[config.mk]
export PLATFORM = ihp-sg13g2
export DESIGN_NAME = min_sort_ctrl
export DESIGN_NICKNAME = d
export VERILOG_FILES = /design/src/rtl/min_sort_ctrl.sv
export SDC_FILE = /design/constraint.sdc
export NUM_CORES = 1
export LEC_CHECK = 0
export CAP_MARGIN = 10
export CORE_MARGIN = 17
export CORE_UTILIZATION = 40
export DETAILED_ROUTE_END_ITERATION = 6
export DONT_BUFFER_PORTS = 1
export PLACE_DENSITY_LB_ADDON = 0.08
export SETUP_SLACK_MARGIN = 0.15
export SLEW_MARGIN = 5
export SYNTH_ARGS = -nofsm -noshare
export SYNTH_HDL_FRONTEND = slang
export SYNTH_SLANG_ARGS = --single-unit
[constraint.sdc]
create_clock -name i_clk -period 0.9 [get_ports i_clk]
set_input_delay 0.09 -clock i_clk [delete_from_list [all_inputs] [get_ports i_clk]]
set_output_delay 0.09 -clock i_clk [all_outputs]
set_load 0.1 [all_outputs]
[src/rtl/min_sort_ctrl.sv]
// -----------------------------------------------------------------------------
// sort_pkg / min_sort_ctrl
//
// Purpose:
//   Controller for the combinational minimum-mask core. It collects a batch of
//   M words of N bits, one per accepted input. It presents the batch to the
//   core as o_chi and reads back slice 0 of the core's h-matrix, which is the
//   minimum-candidate mask. It then emits the words in ascending order, one
//   per output handshake. Each emitted word is retired by overwriting it with
//   all-ones, so it can never win a later selection.
//
// Ports:
//   i_clk       in   1      clock, single domain
//   i_rst_n     in   1      synchronous, active-low reset
//   i_data      in   N      input word
//   i_valid     in   1      i_data valid
//   o_ready     out  1      block accepts input this cycle (LOAD)
//   o_chi       out  M x N  batch vector to the core, word k at o_chi[k]
//   i_h_matrix  in   N x M  h-matrix from the core, only slice 0 is used
//   o_data      out  N      current minimum word
//   o_idx       out  IW     original load index of o_data (SORT_IDX_OUT_EN only)
//   o_valid     out  1      o_data valid (EMIT)
//   i_ready     in   1      downstream accepts o_data
//   o_last      out  1      o_data is the final word of the batch
//   o_busy      out  1      batch in progress
//
// Configuration macro:
//   SORT_IDX_OUT_EN  when defined, the o_idx port exists and carries the
//                    selected index. Sorting behaviour is identical either way.
// -----------------------------------------------------------------------------
package sort_pkg;
    localparam int M = 4;
    localparam int N = 8;
endpackage

module min_sort_ctrl
    import sort_pkg::*;
#(
    localparam int IW = (M > 1) ? $clog2(M) : 1
) (
    input  logic                  i_clk,
    input  logic                  i_rst_n,
    input  logic [N-1:0]          i_data,
    input  logic                  i_valid,
    output logic                  o_ready,
    output logic [M-1:0][N-1:0]   o_chi,
    input  logic [N-1:0][M-1:0]   i_h_matrix,
    output logic [N-1:0]          o_data,
`ifdef SORT_IDX_OUT_EN
    output logic [IW-1:0]         o_idx,
`endif
    output logic                  o_valid,
    input  logic                  i_ready,
    output logic                  o_last,
    output logic                  o_busy
);

    typedef enum logic {
        S_LOAD = 1'b0,
        S_EMIT = 1'b1
    } state_t;

    localparam logic [IW:0] LAST_CNT = (IW+1)'(M - 1);

    state_t               state;
    logic [IW:0]          cnt;
    logic [M-1:0]         active;
    logic [M-1:0][N-1:0]  chi_reg;

    logic [M-1:0]         cand;
    logic [IW-1:0]        sel;
    logic                 emit;
    logic                 last_hit;

    // Lowest set bit wins, which makes equal values leave in load order.
    function automatic logic [IW-1:0] lowest_set(input logic [M-1:0] v);
        logic [IW-1:0] r;
        r = '0;
        for (int k = M - 1; k >= 0; k--) begin
            if (v[k]) r = IW'(k);
        end
        return r;
    endfunction

    // Only slice 0 of the h-matrix carries the minimum mask.
    generate
        if (N > 1) begin : g_hm_unused
            logic unused_hm;
            assign unused_hm = ^i_h_matrix[N-1:1];
        end
    endgenerate

    // ---- selection: core mask -> priority encoder -> output mux ----
    // Retired slots hold all-ones and are also masked off by active, so an
    // all-ones minimum still resolves to the lowest live index.
    assign emit     = (state == S_EMIT);
    assign cand     = i_h_matrix[0] & active;
    assign sel      = lowest_set(cand);
    assign last_hit = (cnt == LAST_CNT);

    assign o_chi    = chi_reg;
    assign o_ready  = (state == S_LOAD);
    assign o_valid  = emit;
    assign o_data   = emit ? chi_reg[sel] : '0;
    assign o_last   = emit & last_hit;
    assign o_busy   = emit | (cnt != '0);
`ifdef SORT_IDX_OUT_EN
    assign o_idx    = emit ? sel : '0;
`endif

    // ---- registered state: batch storage and control ----
    always_ff @(posedge i_clk) begin
        if (!i_rst_n) begin
            state   <= S_LOAD;
            cnt     <= '0;
            active  <= '0;
            chi_reg <= '0;
        end else begin
            case (state)
                S_LOAD: begin
                    if (i_valid) begin
                        chi_reg[cnt[IW-1:0]] <= i_data;
                        active[cnt[IW-1:0]]  <= 1'b1;
                        if (last_hit) begin
                            state <= S_EMIT;
                            cnt   <= '0;
                        end else begin
                            cnt <= cnt + 1'b1;
                        end
                    end
                end
                S_EMIT: begin
                    if (i_ready) begin
                        chi_reg[sel] <= '1;
                        active[sel]  <= 1'b0;
                        if (last_hit) begin
                            state  <= S_LOAD;
                            cnt    <= '0;
                            active <= '0;
                        end else begin
                            cnt <= cnt + 1'b1;
                        end
                    end
                end
                default: begin
                    state <= S_LOAD;
                    cnt   <= '0;
                end
            endcase
        end
    end

endmodule

Word level (Yosys, flattened, before mapping)
Index checks and enable logic that the tools add are counted.
- bits in latches: 0
- output and inout port bits: 44
- input bits: 44
- word-level logic and storage cells: 59
- memories kept: 0
- flip-flop bits (word level): 40
- memory bits (writable): 0
- ROM bits: 0
- mux-type cells: 32
- div/mod/pow operators: 0
- shifts and indexed selects: 0
- reductions and logical operators: 4
- bitwise gates (word level): 8
- add/sub/neg operators: 1
- $lt $le $gt $ge: 4
- equality and inequality tests: 3
- multiply operators: 0
- operator list (kind ; number):
    32-bit two-way mux ; 2
    32-bit one-hot mux with 2 select lines ; 1
    32-bit bitwise mux ; 1
    8-bit demux with 2-bit select ; 2
    8-bit two-way mux ; 4
    32-bit bitwise OR ; 1
    8-bit binary-select mux with 2-bit select ; 1
    4-bit two-way mux ; 3
    3-bit two-way mux ; 3
    4-bit AND ; 2
    2-bit two-way mux ; 4
    4-bit one-hot mux with 2 select lines ; 1
    2-bit by 3-bit < comparator with 1-bit output (second input constant) ; 2
    1-bit two-way mux ; 6
    3-bit one-hot mux with 2 select lines ; 1
    1-bit demux with 2-bit select ; 2
    2-bit by 1-bit >= comparator with 1-bit output (second input constant) ; 2
    2-bit != test (second input constant) ; 2
    4-bit inverter ; 1
    4-bit bitwise OR ; 1
    3-bit by 1-bit adder with 3-bit output (second input constant) ; 1
    3-bit by 2-bit == test with 1-bit output (second input constant) ; 1
    3-bit nonzero test ; 1
    1-bit logical AND ; 2
    other kinds (5) ; 5

Logic depth before layout (Yosys ltp)
- depth in word-level cells: 14
- mapped depth: 7
- gate-level depth less buffers: 4

Least setup slack after synthesis
Ideal clock, no wire load.
- path type: register to output
- from: register state, in the netlist o_valid
- to: output port o_data[0]
- path slack: -0.982 ns
- path buffers: 1
- stages on the path, launching flop included: 4
- arrival time: 1.792 ns
- data required time: 0.810 ns
- cell sequence: dfrbpq_1 inv_1 buf_1 a21oi_1
- cells in the longest elaborated chain, start to end: 1
- RTL lines (item ; RTL line ; text):
    start, declared ; 65 ; state_t state;
    start signal, assigned ; 114 ; state <= S_LOAD;
    start signal, assigned ; 125 ; state <= S_EMIT;
    start signal, assigned ; 137 ; state <= S_LOAD;
    8-bit two-way mux ; 104 ; assign o_data = emit ? chi_reg[sel] : '0;
    end, declared ; 48 ; output logic [N-1:0] o_data,
Every way passes these cells.

Worst setup path after layout
- from: register active[0]
- to: output port o_data[2]
- cells in the longest elaborated chain, start to end: 5
- RTL lines (item ; RTL line ; text):
    start, declared ; 67 ; logic [M-1:0] active;
    start signal, assigned ; 116 ; active <= '0;
    start signal, assigned by index ; 123 ; active[cnt[IW-1:0]] <= 1'b1;
    start signal, assigned by index ; 135 ; active[sel] <= 1'b0;
    4-bit AND ; 97 ; assign cand = i_h_matrix[0] & active;
    2-bit two-way mux ; 80 ; if (v[k]) r = IW'(k);
    8-bit binary-select mux with 2-bit select ; 104 ;
    8-bit two-way mux (not written as such) ; 104 ;
    8-bit two-way mux ; 104 ;
Every way passes these cells. The select of a mux whose other input is x is not followed.

==> impl_metrics.prom <==
# TYPE chip_impl_metric gauge
chip_impl_metric{name="post_synth_inst_count",unit=""} 277
chip_impl_metric{name="required",unit="ns"} 0.81
chip_impl_metric{name="clock_skew",unit="ns"} 0.00963
chip_impl_metric{name="netlist-cell-type-count",unit=""} 29
chip_impl_metric{name="via_per_inst",unit=""} 5.79
chip_impl_metric{name="timing.final.ws_setup",unit="ns"} -0.408
chip_impl_info{name="run_status",value="complete, but fails checks"} 1
chip_impl_metric{name="worstSkewPairLatency",unit="ns"} 0.23
chip_impl_metric{name="grt_first_pass_wirelength",unit="mm"} 18.5
chip_impl_metric{name="vias",unit=""} 2611
chip_impl_metric{name="clkSinkCount",unit=""} 40
chip_impl_metric{name="vdd_drop_max",unit="uV"} 8450
chip_impl_metric{name="clkSlewWorstSetupHoldPaths",unit="ns"} 0.04
chip_impl_info{name="worst_hold_path_class",value="in -> reg"} 1
chip_impl_metric{name="slew_headroom",unit="%"} 91.5
chip_impl_metric{name="worstPathArrival",unit="ns"} 1.22
chip_impl_metric{name="core_region_area",unit="sq um"} 10100
chip_impl_metric{name="post_detailed_route_wirelength_per_cell",unit="microns"} 27.1
chip_impl_metric{name="final_antenna_net_count",unit=""} 0
chip_impl_metric{name="timing.final.max_slew_violations",unit=""} 0
chip_impl_metric{name="final_min_period_over_clock_period",unit="%"} 145
chip_impl_metric{name="first_global_vias",unit=""} 2613
chip_impl_metric{name="tightest_slew",unit="ns"} 0.212
chip_impl_metric{name="clock_path_buffers",unit=""} 2
chip_impl_metric{name="die_w",unit="microns"} 137
chip_impl_metric{name="die-area",unit="sq um"} 18800
chip_impl_metric{name="finalNetCount",unit=""} 491
chip_impl_metric{name="drive_gt1_share",unit="%"} 36.8
chip_impl_metric{name="dp_wirelength",unit="mm"} 9.24
chip_impl_metric{name="portBuffers",unit=""} 0
chip_impl_info{name="yosys-top-cells-area",value="dfrbpq_1 (46%), nand2_1 (8.4%), a21oi_1 (7.5%), a221oi_1 (6.5%), o21ai_1 (4.3%)"} 1
chip_impl_metric{name="initial_core_util",unit="%"} 42.1
chip_impl_metric{name="synth_seq_area_share",unit="%"} 46.1
chip_impl_metric{name="globalplace.congestion",unit=""} 0.507
chip_impl_metric{name="routed_wl",unit="mm"} 12.2
chip_impl_metric{name="finalWorstPathRequiredPeriod",unit="ns"} 1.31
chip_impl_metric{name="setup-tns-final",unit="ns"} -10.57
chip_impl_metric{name="post-route-drc-count",unit=""} 0
chip_impl_metric{name="count_of_yosys_warnings_during_synthesis",unit=""} 1
chip_impl_metric{name="antenna_violations_before_repair",unit=""} 0
chip_impl_info{name="rsz0062_at_grt",value="true"} 1
chip_impl_info{name="layout_commonest_cell",value="buf_1"} 1
chip_impl_info{name="cts.root.buffer_cell",value="buf_4"} 1
chip_impl_metric{name="grt.overflow.total",unit=""} 0
chip_impl_metric{name="power.static_leakage",unit="nW"} 265
chip_impl_info{name="synth_largest_area_cell",value="dfrbpq_1"} 1
chip_impl_info{name="worst-setup-path-type",value="reg -> out"} 1
chip_impl_metric{name="initial_drc_count",unit=""} 125
chip_impl_metric{name="timing.max_cap.violations",unit=""} 0
chip_impl_metric{name="synthDominantCellAreaShare",unit="%"} 46.1
chip_impl_metric{name="area_growth_syn_to_layout",unit="%"} 65.5
chip_impl_metric{name="placedInstanceArea",unit="sq um"} 5660
chip_impl_metric{name="ys_ff_latch",unit=""} 40
chip_impl_info{name="crit_path_end_kind",value="output pin"} 1
chip_impl_info{name="layout.cells.most_common_list",value="buf_1 (54), buf_8 (46), nand2_1 (44), tiehi (40), buf_4 (31)"} 1
chip_impl_metric{name="std_cell_rows",unit=""} 26
chip_impl_metric{name="mappedNetlistArea",unit="sq um"} 4250
chip_impl_metric{name="power_density",unit="nW/um^2"} 584
chip_impl_info{name="cts_tree",value="done"} 1
chip_impl_metric{name="num_tap_cells",unit=""} 0
chip_impl_metric{name="design_area",unit="sq um"} 7030
chip_impl_metric{name="finalHoldViolCount",unit=""} 0
chip_impl_info{name="failed_checks",value="negative setup slack"} 1
chip_impl_metric{name="first_pass_iters",unit=""} 4
chip_impl_metric{name="grt_start_max_net_pins",unit=""} 9
chip_impl_metric{name="gr-usage-all-layers",unit="%"} 8.87
chip_impl_metric{name="crit_path_max_fanout",unit=""} 6
chip_impl_metric{name="drv_fanout",unit=""} 0
chip_impl_metric{name="clock.fmax",unit="GHz"} 0.765
chip_impl_metric{name="cts_made_buffers",unit=""} 9
chip_impl_metric{name="clock_tree.htree_level_count",unit=""} 3
chip_impl_metric{name="p_total",unit="mW"} 4.10
chip_impl_metric{name="count_of_inserted_antenna_diode_cells",unit=""} 0
chip_impl_metric{name="die_span_y",unit="microns"} 137
chip_impl_info{name="setup.worst_path.start_class",value="flip-flop"} 1
chip_impl_metric{name="avgSynthCellArea",unit="sq um"} 15.3
chip_impl_metric{name="setup_viol_count_final",unit=""} 49
chip_impl_metric{name="ios",unit=""} 88
[Yosys cell counts]
cell type and n:
nand2_1 49, dfrbpq_1 40, a21oi_1 35, o21ai_1 20, a221oi_1 19, inv_1 13
a22oi_1 11, a21o_1 10, nand3_1 10, and4_1 9, buf_1 8, nor3_1 8
buf_2 7, buf_4 6, nor2_1 6, and2_1 5, and3_1 3, nand2b_1 3
nor2_2 2, nor2b_1 2, nor3_2 2, or2_1 2, a21oi_2 1, mux2_1 1
nand2b_2 1, nand4_1 1, or3_1 1, tiehi 1, xor2_1 1
[critical path: stages, from the launching register on]
cell and delay [ns]:
dfrbpq_2 0.20, a22oi_1 0.13, buf_2 0.15, buf_2 0.09, and4_1 0.13, a221oi_1 0.05, a21oi_2 0.11, buf_8 0.13
[routing by layer]
layer	track usage (%)	wire (microns)	part of all wire, %	up-vias
Metal3	13.7	5280	43	80
Metal4	0.0245	515	4.2	0
Metal1	-	-	-	1336
Metal2	22.9	6420	53	1195
Metal5	0	0	0	-
[cell type report]
cell class / count / area (sq um)
inverters: 13 / 83.5
multi-input cells: 202 / 2140
fillers: 456 / 3070
flip-flops and latches: 40 / 2010
clock buffers: 15 / 174
repair buffers: 141 / 2330
tie cells: 40 / 290
[metrics by stage]
step / std cells / hold WS [ns] / util [%] / setup slack, ns
2_1_floorplan: 316 / 0.176 / - / -0.363
3_3_place_gp: 400 / 0.181 / 56.0 / -0.195
3_5_place_dp: 400 / 0.183 / 56.0 / -0.226
6_report: 451 / 0.0184 / 69.6 / -0.408
4_1_cts: 442 / 0.00840 / 65.4 / -0.397
5_1_grt: 451 / 0.000394 / 69.6 / -0.491
[state kept, by name (all words and copies together), names as in the netlist]
name     flops
active       4
o_chi       32
o_valid      1
cnt          3
[worst paths after layout]
check	startpoint	to	slack (ns)	depth (start not counted)
max	active[0]$_SDFFE_PN0P_	o_data[2]	-0.41	7
min	i_data[0]	o_chi[24]$_SDFFE_PN0P_	0.02	2
max reg2reg	active[0]$_SDFFE_PN0P_	o_chi[19]$_SDFFE_PN0P_	-0.32	8
min reg2reg	o_chi[27]$_SDFFE_PN0P_	o_chi[27]$_SDFFE_PN0P_	0.30	2
[cells by family after synthesis]
family	count (synthesis)	synth area share (%)
DFF	40	46.1
AOI/OAI and AO/OA	96	24.4
xor gates and xnor gates	1	0.342
muxes	1	0.427
and+or+nand+nor	104	22.0
buffers and inverters	34	6.58
other	1	0.171
[power by group]
part	total, mW	internal, mW	switching (mW)
Sequential	2.51	2.47	0.0389
Combinational	0.707	0.323	0.384
Clock	0.887	0.442	0.445
[timing repair]
item                                    CTS  global route
resized for setup                        80            43
endpoints found under the hold margin     6             0
hold buffers                              3             0
setup buffers                            24             9
pin swaps                                63            30
endpoints found under the setup margin   82            71
Note: power is estimated with default switching activity, not from simulation.
